<file path="src/rtl/mc_ctrl.sv">
// Multicycle control sequencer: a Moore FSM stepping FETCH/DECODE/EXEC/MEM/WB with memory stalls.
// Optional memory-timeout watchdog enabled by defining MC_CTRL_TIMEOUT_EN.
module mc_ctrl #(
  parameter int unsigned TIMEOUT_CYCLES = 16
) (
  input  logic       clk,
  input  logic       reset,
  input  logic [3:0] opcode,
  input  logic       zero,
  input  logic       mem_ready,
  output logic       mem_req,
  output logic       mem_we,
  output logic       iord,
  output logic       ir_write,
  output logic       pc_write,
  output logic [1:0] pc_src,
  output logic       alu_src_a,
  output logic [1:0] alu_src_b,
  output logic [2:0] aluop,
  output logic       reg_write,
  output logic       mem_to_reg,
  output logic [2:0] state,
  output logic       halted,
  output logic       err
);

  typedef enum logic [2:0] {
    StFetch  = 3'd0,
    StDecode = 3'd1,
    StExec   = 3'd2,
    StMem    = 3'd3,
    StWb     = 3'd4,
    StHalt   = 3'd5
  } state_e;

  localparam logic [2:0] AluAdd = 3'b010;
  localparam logic [2:0] AluSub = 3'b110;

  localparam logic [3:0] OpLw   = 4'b1000;
  localparam logic [3:0] OpSw   = 4'b1001;
  localparam logic [3:0] OpBeq  = 4'b1010;
  localparam logic [3:0] OpJ    = 4'b1011;
  localparam logic [3:0] OpAddi = 4'b1100;
  localparam logic [3:0] OpNop1 = 4'b1101;
  localparam logic [3:0] OpNop2 = 4'b1110;
  localparam logic [3:0] OpHalt = 4'b1111;

  state_e state_q, state_d;
  logic   timeout;

`ifdef MC_CTRL_TIMEOUT_EN
  logic [7:0] wait_cnt_q, wait_cnt_d;
  logic       err_q, err_d;
  logic       waiting;

  // Derived from registered state so the watchdog never loops through the output logic.
  assign waiting = ((state_q == StFetch) || (state_q == StMem)) && !mem_ready;

  always_comb begin
    wait_cnt_d = 8'd0;
    timeout    = 1'b0;
    if (waiting) begin
      wait_cnt_d = wait_cnt_q + 8'd1;
      timeout    = (wait_cnt_d >= 8'(TIMEOUT_CYCLES));
    end
    err_d = err_q | timeout;
  end

  always_ff @(posedge clk) begin
    if (reset) begin
      wait_cnt_q <= 8'd0;
      err_q      <= 1'b0;
    end else begin
      wait_cnt_q <= wait_cnt_d;
      err_q      <= err_d;
    end
  end

  assign err = err_q & ~reset;
`else
  logic unused_timeout_cycles;
  assign unused_timeout_cycles = ^TIMEOUT_CYCLES;
  assign timeout = 1'b0;
  assign err     = 1'b0;
`endif

  always_comb begin
    state_d    = state_q;
    mem_req    = 1'b0;
    mem_we     = 1'b0;
    iord       = 1'b0;
    ir_write   = 1'b0;
    pc_write   = 1'b0;
    pc_src     = 2'b00;
    alu_src_a  = 1'b0;
    alu_src_b  = 2'b00;
    aluop      = 3'b000;
    reg_write  = 1'b0;
    mem_to_reg = 1'b0;
    halted     = 1'b0;

    case (state_q)
      StFetch: begin
        mem_req   = 1'b1;
        alu_src_b = 2'b01;
        aluop     = AluAdd;
        if (mem_ready) begin
          ir_write = 1'b1;
          pc_write = 1'b1;
          state_d  = StDecode;
        end
      end
      StDecode: begin
        alu_src_b = 2'b11;
        aluop     = AluAdd;
        case (opcode)
          OpJ: begin
            pc_write = 1'b1;
            pc_src   = 2'b10;
            state_d  = StFetch;
          end
          OpHalt:         state_d = StHalt;
          OpNop1, OpNop2: state_d = StFetch;
          default:        state_d = StExec;
        endcase
      end
      StExec: begin
        state_d = StFetch;
        if (!opcode[3]) begin
          alu_src_a = 1'b1;
          aluop     = opcode[2:0];
          state_d   = StWb;
        end else begin
          case (opcode)
            OpAddi, OpLw, OpSw: begin
              alu_src_a = 1'b1;
              alu_src_b = 2'b10;
              aluop     = AluAdd;
              state_d   = (opcode == OpAddi) ? StWb : StMem;
            end
            OpBeq: begin
              alu_src_a = 1'b1;
              aluop     = AluSub;
              pc_src    = 2'b01;
              pc_write  = zero;
            end
            default: ;
          endcase
        end
      end
      StMem: begin
        mem_req = 1'b1;
        iord    = 1'b1;
        mem_we  = (opcode == OpSw);
        if (mem_ready) state_d = (opcode == OpLw) ? StWb : StFetch;
      end
      StWb: begin
        reg_write  = 1'b1;
        mem_to_reg = (opcode == OpLw);
        state_d    = StFetch;
      end
      StHalt:  halted = 1'b1;
      default: state_d = StFetch;
    endcase

    if (timeout) state_d = StHalt;

    // Reset silences every output, aborting any in-flight memory access.
    if (reset) begin
      mem_req    = 1'b0;
      mem_we     = 1'b0;
      iord       = 1'b0;
      ir_write   = 1'b0;
      pc_write   = 1'b0;
      pc_src     = 2'b00;
      alu_src_a  = 1'b0;
      alu_src_b  = 2'b00;
      aluop      = 3'b000;
      reg_write  = 1'b0;
      mem_to_reg = 1'b0;
      halted     = 1'b0;
    end
  end

  assign state = reset ? 3'd0 : state_q;

  always_ff @(posedge clk) begin
    if (reset) state_q <= StFetch;
    else       state_q <= state_d;
  end

endmodule

</file>
<file path="config.mk">
export PLATFORM = ihp-sg13g2
export DESIGN_NAME = mc_ctrl
export DESIGN_NICKNAME = d
export VERILOG_FILES = /design/src/rtl/mc_ctrl.sv
export SDC_FILE = /design/constraint.sdc
export NUM_CORES = 1
export LEC_CHECK = 0
export BUFFER_PORTS_ARGS = -buffer_cell sg13g2_buf_1
export CAP_MARGIN = 5
export CORE_AREA = 22 22 85 88
export DETAILED_ROUTE_END_ITERATION = 10
export DIE_AREA = 0 0 107 110
export HOLD_SLACK_MARGIN = 0.05
export PLACE_DENSITY = 0.45
export SYNTH_ARGS = -nofsm -noshare
export SYNTH_HDL_FRONTEND = slang
export SYNTH_SLANG_ARGS = --single-unit
</file>
<file path="constraint.sdc">
create_clock -name clk -period 0.9 [get_ports clk]
set_input_delay 0.18 -clock clk [delete_from_list [all_inputs] [get_ports clk]]
set_output_delay 0.18 -clock clk [all_outputs]
set_load 0.02 [all_outputs]
</file>
==> flow_summary.yaml, run 1 <==
outcome:
  outcome: "finished, violations left"
  failed_checks: "negative setup slack"
yosys:
  yosysUniqueCellTypes: 25
  synth_ff_type: "dfrbpq_1"
  syn_area_um2: 921.7
  synth_seq_area_share: 0.1594
  ys_warn_count: 1
  synth.avg_cell_area_um2: 11.82
  netlist_instances: 78
  ys_seq_elements: 3
worst_setup_path:
  start_kind: "flop"
  timing.rr.end: "state_q[2]"
  required_ns: 0.72
  crit_path_max_fanout: 6
  critical_path_class: "reg2out"
  end_kind: "primary output"
  ff2ff_path_depth: 7
  cp.arrival_ns: 0.91
  rrSetupSlack_ns: -0.13
  worst_r2r_startpoint: "state_q[1]"
detailed_routing:
  drt_wl_total_mm: 3.330
  dr_wl_metal4_um: 144
  drtPass1Iterations: 4
  top_layer: "Metal4"
  drt_iter0_drc: 60
  wl_metal2_mm: 1.896
  drc: 0
  avgRoutedWirePerCell_um: 21.62
  via_count: 790
  postRouteAntennaNets: 0
  viasPerCell: 5.130
  dr_wl_metal3_mm: 1.289
power_and_ir_drop:
  comb_power_share: 0.440
  power_frac_clock: 0.203
  p_leak_nw: 156.3
  swShare: 0.3117
  p_per_area_mw_per_mm2: 326.6
  sequentialPowerShare: 0.358
  ir_drop_uv: 1452
  intPower_mw: 0.3820
  switchingPower_mw: 0.1731
layout:
  nNetsFinal: 163
  syn2layout_area_growth_pct: 84.45
  drive_gt1_frac: 0.3506
  largestRegisters: "state_q: 3 flops"
  largest_reg_flops: 3
  regMostFlops: "state_q"
  fill_cells: 281
  diodes: 0
clock_tree:
  htree_levels: 1
  tritoncts: "done"
  cts_buffer_depth: 2
  clk_pin_slew_worst_paths_ns: 0.03
  cts_made_buffers: 3
  hold_buffers: 0
  root_buffer: "buf_2"
  insertion_delay_ns: 0.14
  clkSinkCount: 3
timing:
  tightest_slew_ns: 0.1472
  setup_viol: 18
  hold_viol: 0
  relSlewSlack: 0.9413
  slew_violations: 0
  whs_ns: 0.3014
  rsz0062_at_grt: "true"
  fin_crit_ns: 1.089
  timing.final.ws_setup_ns: -0.1894
  fin_crit_sh: 1.210
  skew_ns: 0.001601
  fmax_ghz: 0.9179
  drv_fanout: 0
floorplan:
  coreArea_mm2: 0.004041
  rows: 17
  die_w_um: 107
  die-area_mm2: 0.01177
  top_level_ports: 28
  start_util: 0.2281
  die_h_um: 110
  nWellTaps: 0
global_routing:
  grt_overflow: 0
  grt_pass1_vias: 769
  grt_pass1_wl_mm: 4.917
  grt_max_degree: 7
  grt_usage: 0.03945
  antenna_found_initial: 0
run:
  maxCapViolCount: 0
worst_hold_path:
  hold_class: "in2reg"
  min_to: "state_q[2]"
  worstHoldStart: "mem_ready"
  min_path_cells: 3
placed_design:
  port_buffers: 26
  post-place-ws_ns: -0.1607
  hpwlAfterDp_mm: 2.468
  place_congestion: 0.5367
-- cell usage in the layout (no fill, tap or decap), drive strengths merged --
master,Yosys,final
a21oi,4,4
a221oi,4,4
nand2b,10,10
tiehi,1,3
buf,5,78
and3,5,5
nor4,1,1
nor3,5,5
or4,1,1
inv,7,8
and2,1,1
a21o,1,1
o21ai,6,6
or3,1,1
dfrbpq,3,3
mux2,1,1
tielo,1,1
nor2b,4,4
nor2,12,12
or2,4,4
and4,1,1
-- per-stage QoR --
stage / cell area, um2 / utilization / TNS, ns / power, mW / instances
6_report: 1700 / 0.4207 / -2.149 / 0.5553 / 154
3_5_place_dp: 1325 / 0.3278 / -1.222 / 0.3840 / 140
5_1_grt: 1700 / 0.4207 / -3.211 / 0.5879 / 154
4_1_cts: 1580 / 0.3911 / -2.174 / 0.5398 / 151
2_1_floorplan: 961.6 / - / -0.1737 / 0.3206 / 80
3_3_place_gp: 1325 / 0.3278 / -1.213 / 0.3835 / 140
-- per-layer routing --
metal	vias up	GRT usage
Metal5	-	0
Metal4	0	0
Metal3	22	0.05637
Metal2	351	0.1070
Metal1	417	-
-- power by group through the flow --
| stage | clock network (mW) | logic (mW) | registers, mW |
|---|---|---|---|
| floorplan | 0 | 0.127 | 0.194 |
| CTS | 0.116 | 0.225 | 0.199 |
| finish | 0.113 | 0.244 | 0.199 |
| global placement | 0 | 0.184 | 0.199 |
| detailed placement | 0 | 0.185 | 0.199 |
| global route | 0.121 | 0.267 | 0.200 |
-- layout make-up --
class                   count  area [um2]  share of cell area
clock buffers               3       27.22             0.01601
clock inverters             1       5.443            0.003202
inverters                   7       43.55             0.02561
multi-input cells          61       680.4              0.4002
flip-flops and latches      3       152.4             0.08965
tie cells                   4       29.03             0.01708
repair buffers             75       762.0              0.4482
-- logic make-up (layout without fill, tap and decap cells) --
kind of cell,after synthesis,count (layout),share of synthesized area
other,2,4,0.01575
AOI/OAI and AO/OA,15,15,0.1752
DFF,3,3,0.1594
muxes,1,1,0.01969
and+or+nand+nor,45,45,0.4882
buffers and inverters,12,86,0.1417
-- repair_timing --
| action | CTS | global route |
|---|---|---|
| setup endpoints to repair | 19 | 20 |
| hold endpoints to repair | 0 | 0 |
| pin swaps | 11 | 9 |
| resized for setup | 39 | 16 |
| setup buffers | 10 | 6 |
-- critical path: stages, from the launching register on --
cell	delay (ns)
dfrbpq_2	0.20
or2_1	0.12
nor4_2	0.16
and2_1	0.12
or3_1	0.09
buf_8	0.08
-- worst max-delay path by stage --
stage                     startpoint       end  slack [ns]  cells after the start
final                     state_q[0]  pc_write       -0.19                      5
after global routing      state_q[1]  pc_write       -0.24                      6
after CTS                 state_q[0]  pc_write       -0.19                      5
after detailed placement   opcode[0]  pc_write       -0.16                      6
after global placement     opcode[0]  pc_write       -0.16                      6
after floorplan            opcode[2]  pc_write       -0.14                      5
-- cells in the mapped netlist (2+ instances only) --
cell | count | area [um2]
nor3_1 | 4 | 36.29
nor2b_1 | 4 | 36.29
inv_1 | 7 | 38.10
or2_1 | 4 | 36.29
and3_1 | 5 | 63.50
nor2_1 | 12 | 87.09
nand2b_2 | 2 | 29.03
o21ai_1 | 6 | 54.43
dfrbpq_1 | 3 | 147.0
buf_8 | 3 | 70.76
nand2b_1 | 8 | 72.58
a221oi_1 | 4 | 58.06
a21oi_1 | 4 | 36.29
(Power assumes the default switching activity.)
==> inputs of run 2 (changes only) <==
--- a/config.mk
+++ b/config.mk
@@ -7,11 +7,14 @@
 export LEC_CHECK = 0
 export BUFFER_PORTS_ARGS = -buffer_cell sg13g2_buf_1
 export CAP_MARGIN = 5
-export CORE_AREA = 22 22 85 88
+export CELL_PAD_IN_SITES_DETAIL_PLACEMENT = 0
+export CELL_PAD_IN_SITES_GLOBAL_PLACEMENT = 2
+export CORE_MARGIN = 22
+export CORE_UTILIZATION = 23
+export CTS_CLUSTER_DIAMETER = 60
 export DETAILED_ROUTE_END_ITERATION = 10
-export DIE_AREA = 0 0 107 110
 export HOLD_SLACK_MARGIN = 0.05
-export PLACE_DENSITY = 0.45
+export PLACE_DENSITY = 0.73
 export SYNTH_ARGS = -nofsm -noshare
 export SYNTH_HDL_FRONTEND = slang
 export SYNTH_SLANG_ARGS = --single-unit
==> run 2 against run 1 <==
  * The run still ends with negative setup slack unresolved
  * Sequential share of layout area is 0.21 points lower
  * Clock-buffer cell count did not move
  * Sequential cell count unchanged
  * Core utilization up 3.7 points
  * Design area is 2.5% higher
  * Final cell count is 3.2% higher
  * Combinational power grew 3%
  * Maximum frequency decreased by 0.48%
  * Total power is 1.2% higher
  * Worst setup slack got worse by 0.0052 ns
  * Critical path type unchanged
  * Largest power group unchanged
==> flow_summary.yaml, run 2 (same netlist as run 1, synthesis figures left out) <==
outcome:
  outcome: "finished, violations left"
  failed_checks: "negative setup slack"
floorplan:
  start_util: 0.2424
  die-area_mm2: 0.01151
  nWellTaps: 0
  die_h_um: 107.3
  top_level_ports: 28
  rows: 16
  die_w_um: 107.3
  coreArea_mm2: 0.003803
power_and_ir_drop:
  p_leak_nw: 137.2
  ir_drop_uv: 1175
  power_mw: 0.5618
  p_per_area_mw_per_mm2: 322.5
placed_design:
  port_buffers: 26
  place_congestion: 0.5427
  dpl_cell_area_mm2: 0.001332
  hpwlAfterDp_mm: 2.471
  post-place-ws_ns: -0.1522
  dp_cells: 141
timing:
  fmax_ghz: 0.9136
  slew_violations: 0
  hold_viol: 0
  rsz0062_at_grt: "true"
  setup_viol: 17
  relSlewSlack: 0.9468
  fin_crit_ns: 1.095
  tightest_slew_ns: 0.1335
  drv_fanout: 0
  timing.final.ws_setup_ns: -0.1946
  skew_ns: 0.0002024
  fin_crit_sh: 1.216
layout:
  fill_cells: 264
  nNetsFinal: 168
  final_util: 0.4580
  regArea_um2: 152.4
  mostFrequentLayoutCell: "buf_1"
  multiInputGateArea_um2: 707.6
  final_cell_mix: "49 x buf_1, 23 x buf_2, 9 x buf_8, 7 x nor2_1"
  largestRegisters: "state_q: 3 flops"
  fin_cells: 159
  largest_reg_flops: 3
  final_area_mm2: 0.001742
  regMostFlops: "state_q"
  diodes: 0
  syn2layout_area_growth_pct: 88.98
  drive_gt1_frac: 0.3711
detailed_routing:
  drc: 0
  via_count: 737
  viasPerCell: 4.635
  drt_wl_total_mm: 3.179
  postRouteAntennaNets: 0
  avgRoutedWirePerCell_um: 19.99
  drtPass1Iterations: 4
  drt_iter0_drc: 60
clock_tree:
  clk_pin_slew_worst_paths_ns: 0.03
  htree_levels: 1
  clkSinkCount: 3
  hold_buffers: 0
  cts_made_buffers: 3
  tritoncts: "done"
  cts_buffer_depth: 2
  insertion_delay_ns: 0.13
  root_buffer: "buf_2"
global_routing:
  grt_pass1_wl_mm: 4.701
  grt_pass1_vias: 771
  grt_max_degree: 7
  grt_overflow: 0
  antenna_found_initial: 0
  grt_usage: 0.03761
worst_setup_path:
  start_kind: "flop"
  required_ns: 0.72
  cp.arrival_ns: 0.91
  end_kind: "primary output"
  critical_path_class: "reg2out"
  crit_path_max_fanout: 4
run:
  maxCapViolCount: 0
worst_hold_path:
  hold_class: "in2reg"
[run 2: cell count changes in the layout (fill, tap and decap cells not counted), sizes merged]
cell | before | now
buf | 78 | 83
[run 2: path summary, 6_finish.rpt]
| path | startpoint | endpoint | slack (ns) | cells after the start |
|---|---|---|---|---|
| worst max register to register | state_q[1] | state_q[2] | -0.07 | 8 |
| worst min register to register | state_q[1] | state_q[0] | 0.42 | 2 |
| worst max-delay path | state_q[2] | pc_write | -0.19 | 5 |
| worst min-delay path | mem_ready | state_q[2] | 0.31 | 3 |
[run 2: layer usage]
layer | track usage | vias up | wire, um
Metal3 | 0.05720 | 2 | 1340
Metal2 | 0.09881 | 312 | 1833
Metal5 | 0 | - | 0
Metal4 | 0 | 0 | 5
Metal1 | - | 423 | -
[run 2: worst max-delay path, stage by stage (launching register included)]
cell      delay [ns]
dfrbpq_2        0.19
nand2b_2        0.13
nor4_2          0.17
and2_1          0.11
or3_1           0.09
buf_8           0.08
[run 2: power by group]
part,internal [mW],switching [mW],total [mW]
Sequential,0.193,0.00735,0.200
Clock,0.0683,0.0429,0.111
Combinational,0.128,0.123,0.251
[run 2: per-stage QoR]
stage	TNS (ns)	hold slack (ns)
finish	-1.973	0.3129
global route	-3.141	0.3301
CTS	-2.022	0.3063
detailed placement	-1.452	0.4376
global placement	-1.312	0.4354
floorplan	-0.1737	0.2358
[run 2: what timing repair did]
item,CTS,global route
pin swaps,10,7
endpoints found under the setup margin,19,21
resized for setup,37,21
setup buffers,11,9
[run 2: layout make-up]
type	instances	area share
inverter	7	0.02396
clock buffer	3	0.01563
timing repair buffer	80	0.4469
clock inverter	1	0.003125
tie	4	0.01667
multi-input combinational	61	0.4063
sequential	3	0.08750
==> inputs of run 3 (changes only) <==
--- a/config.mk
+++ b/config.mk
@@ -13,8 +13,9 @@
 export CORE_UTILIZATION = 23
 export CTS_CLUSTER_DIAMETER = 60
 export DETAILED_ROUTE_END_ITERATION = 10
+export GPL_ROUTABILITY_DRIVEN = 0
 export HOLD_SLACK_MARGIN = 0.05
-export PLACE_DENSITY = 0.73
+export PLACE_DENSITY_LB_ADDON = 0.1
 export SYNTH_ARGS = -nofsm -noshare
 export SYNTH_HDL_FRONTEND = slang
 export SYNTH_SLANG_ARGS = --single-unit
==> run 3 against run 2 <==
  * Core utilization is 1.9 points higher
  * Largest cell class unchanged
  * Total power is 3.8% higher
  * Sequential cell count stayed put
  * Worst setup slack better by 0.021 ns
  * Clock-buffer cell count stayed put
  * Non-clock buffer count is 5 lower
  * The flow still finishes with violations (negative setup slack)
  * Maximum frequency is 1.9% higher
  * Clock power hardly changed
==> flow_summary.yaml, run 3 (same netlist as run 1, synthesis figures left out) <==
outcome:
  outcome: "finished, violations left"
  failed_checks: "negative setup slack"
floorplan:
  nWellTaps: 0
  rows: 16
  die-area_mm2: 0.01151
  die_h_um: 107.3
  die_w_um: 107.3
  start_util: 0.2424
  coreArea_mm2: 0.003803
  top_level_ports: 28
timing:
  hold_viol: 0
  fin_crit_ns: 1.074
  skew_ns: 0.002417
  rsz0062_at_grt: "true"
  relSlewSlack: 0.9407
  timing.final.ws_setup_ns: -0.1740
  fin_crit_sh: 1.193
  tightest_slew_ns: 0.1488
  fmax_ghz: 0.9311
  drv_fanout: 0
  setup_viol: 16
  slew_violations: 0
worst_hold_path:
  min_to: "state_q[2]"
  worstHoldStart: "mem_ready"
  hold_class: "in2reg"
  min_path_cells: 3
layout:
  final_cell_mix: "40 x buf_1, 22 x buf_2, 16 x buf_8, 7 x nor2_2"
  drive_gt1_frac: 0.4221
  final_area_mm2: 0.001814
  syn2layout_area_growth_pct: 96.85
  largest_reg_flops: 3
  largestRegisters: "state_q: 3 flops"
  mostFrequentLayoutCell: "buf_1"
  regMostFlops: "state_q"
  diodes: 0
  nNetsFinal: 163
  fill_cells: 268
  fin_cells: 154
worst_setup_path:
  rrSetupSlack_ns: -0.13
  critical_path_class: "reg2out"
  required_ns: 0.72
  cp.arrival_ns: 0.89
  start_kind: "flop"
  worst_r2r_startpoint: "state_q[0]"
  end_kind: "primary output"
  crit_path_max_fanout: 4
  timing.rr.end: "state_q[2]"
  ff2ff_path_depth: 5
placed_design:
  dp_cells: 138
  dpl_cell_area_mm2: 0.001308
  port_buffers: 26
  hpwlAfterDp_mm: 2.426
power_and_ir_drop:
  intPower_mw: 0.4061
  switchingPower_mw: 0.1767
  p_per_area_mw_per_mm2: 321.3
  p_leak_nw: 134.3
  ir_drop_uv: 3573
  comb_power_share: 0.468
  swShare: 0.3031
  sequentialPowerShare: 0.341
  power_frac_clock: 0.191
detailed_routing:
  postRouteAntennaNets: 0
  viasPerCell: 4.844
  via_count: 746
  drt_iter0_drc: 28
  drt_wl_total_mm: 3.085
  avgRoutedWirePerCell_um: 20.03
  drc: 0
  drtPass1Iterations: 4
clock_tree:
  clk_pin_slew_worst_paths_ns: 0.03
  insertion_delay_ns: 0.13
  cts_buffer_depth: 2
  cts_made_buffers: 3
  tritoncts: "done"
  clkSinkCount: 3
  htree_levels: 1
  root_buffer: "buf_2"
global_routing:
  grt_pass1_vias: 823
  grt_usage: 0.03817
  grt_overflow: 0
  grt_max_degree: 8
  antenna_found_initial: 0
  grt_pass1_wl_mm: 4.730
run:
  maxCapViolCount: 0
-- run 3: repair_timing --
item,in CTS,in global routing
gates resized for setup,41,30
cloned,0,0
setup endpoints to repair,18,20
pin swaps,7,10
setup buffers,10,8
hold buffers,0,0
endpoints found under the hold margin,0,0
-- run 3: area by class of cell --
| class | count | area [um2] | area share |
|---|---|---|---|
| multi-input combinational | 61 | 705.8 | 0.3890 |
| clock buffer | 3 | 27.22 | 0.01500 |
| clock inverter | 1 | 5.443 | 0.003000 |
| timing repair buffer | 75 | 840.1 | 0.4630 |
| inverter | 7 | 54.43 | 0.03000 |
| sequential | 3 | 152.4 | 0.08400 |
| tie | 4 | 29.03 | 0.01600 |
-- run 3: power groups by stage --
stage | clock, mW | sequential [mW] | combinational, mW
4_1_cts | 0.117 | 0.198 | 0.235
2_1_floorplan | 0 | 0.194 | 0.127
5_1_grt | 0.127 | 0.199 | 0.297
3_5_place_dp | 0 | 0.198 | 0.184
6_report | 0.111 | 0.199 | 0.273
3_3_place_gp | 0 | 0.198 | 0.185
-- run 3: worst max-delay path by stage --
stage,from,endpoint,slack [ns],cells past startpoint
2_1_floorplan,opcode[2],pc_write,-0.14,5
3_3_place_gp,opcode[1],pc_write,-0.15,6
3_5_place_dp,opcode[1],pc_write,-0.16,6
4_1_cts,state_q[1],pc_write,-0.18,6
5_1_grt,state_q[2],aluop[1],-0.24,5
6_report,state_q[2],aluop[1],-0.17,5
-- run 3: per-layer routing --
metal,GRT usage,routed length [um],vias up
Metal1,-,-,412
Metal2,0.08871,1634,330
Metal3,0.06662,1437,4
Metal4,0,13,0
Metal5,0,0,-
-- run 3: metrics by stage --
stage                     setup slack [ns]  hold slack, ns  setup TNS (ns)  power (mW)    util
after floorplan                    -0.1369          0.2358         -0.1737      0.3206       -
final                              -0.1740          0.3186          -1.877      0.5830  0.4771
after global placement             -0.1492          0.4431          -1.205      0.3826  0.3440
after global routing               -0.2427          0.3431          -2.803      0.6236  0.4771
after CTS                          -0.1761          0.3158          -1.946      0.5504  0.4294
after detailed placement           -0.1596          0.4441          -1.241      0.3815  0.3440
-- run 3: critical path, cell delays in order, from the launching register on --
cell and delay (ns):
dfrbpq_2 0.19, nand2b_2 0.14, nand2b_1 0.12, buf_8 0.10, o21ai_1 0.09, buf_2 0.12
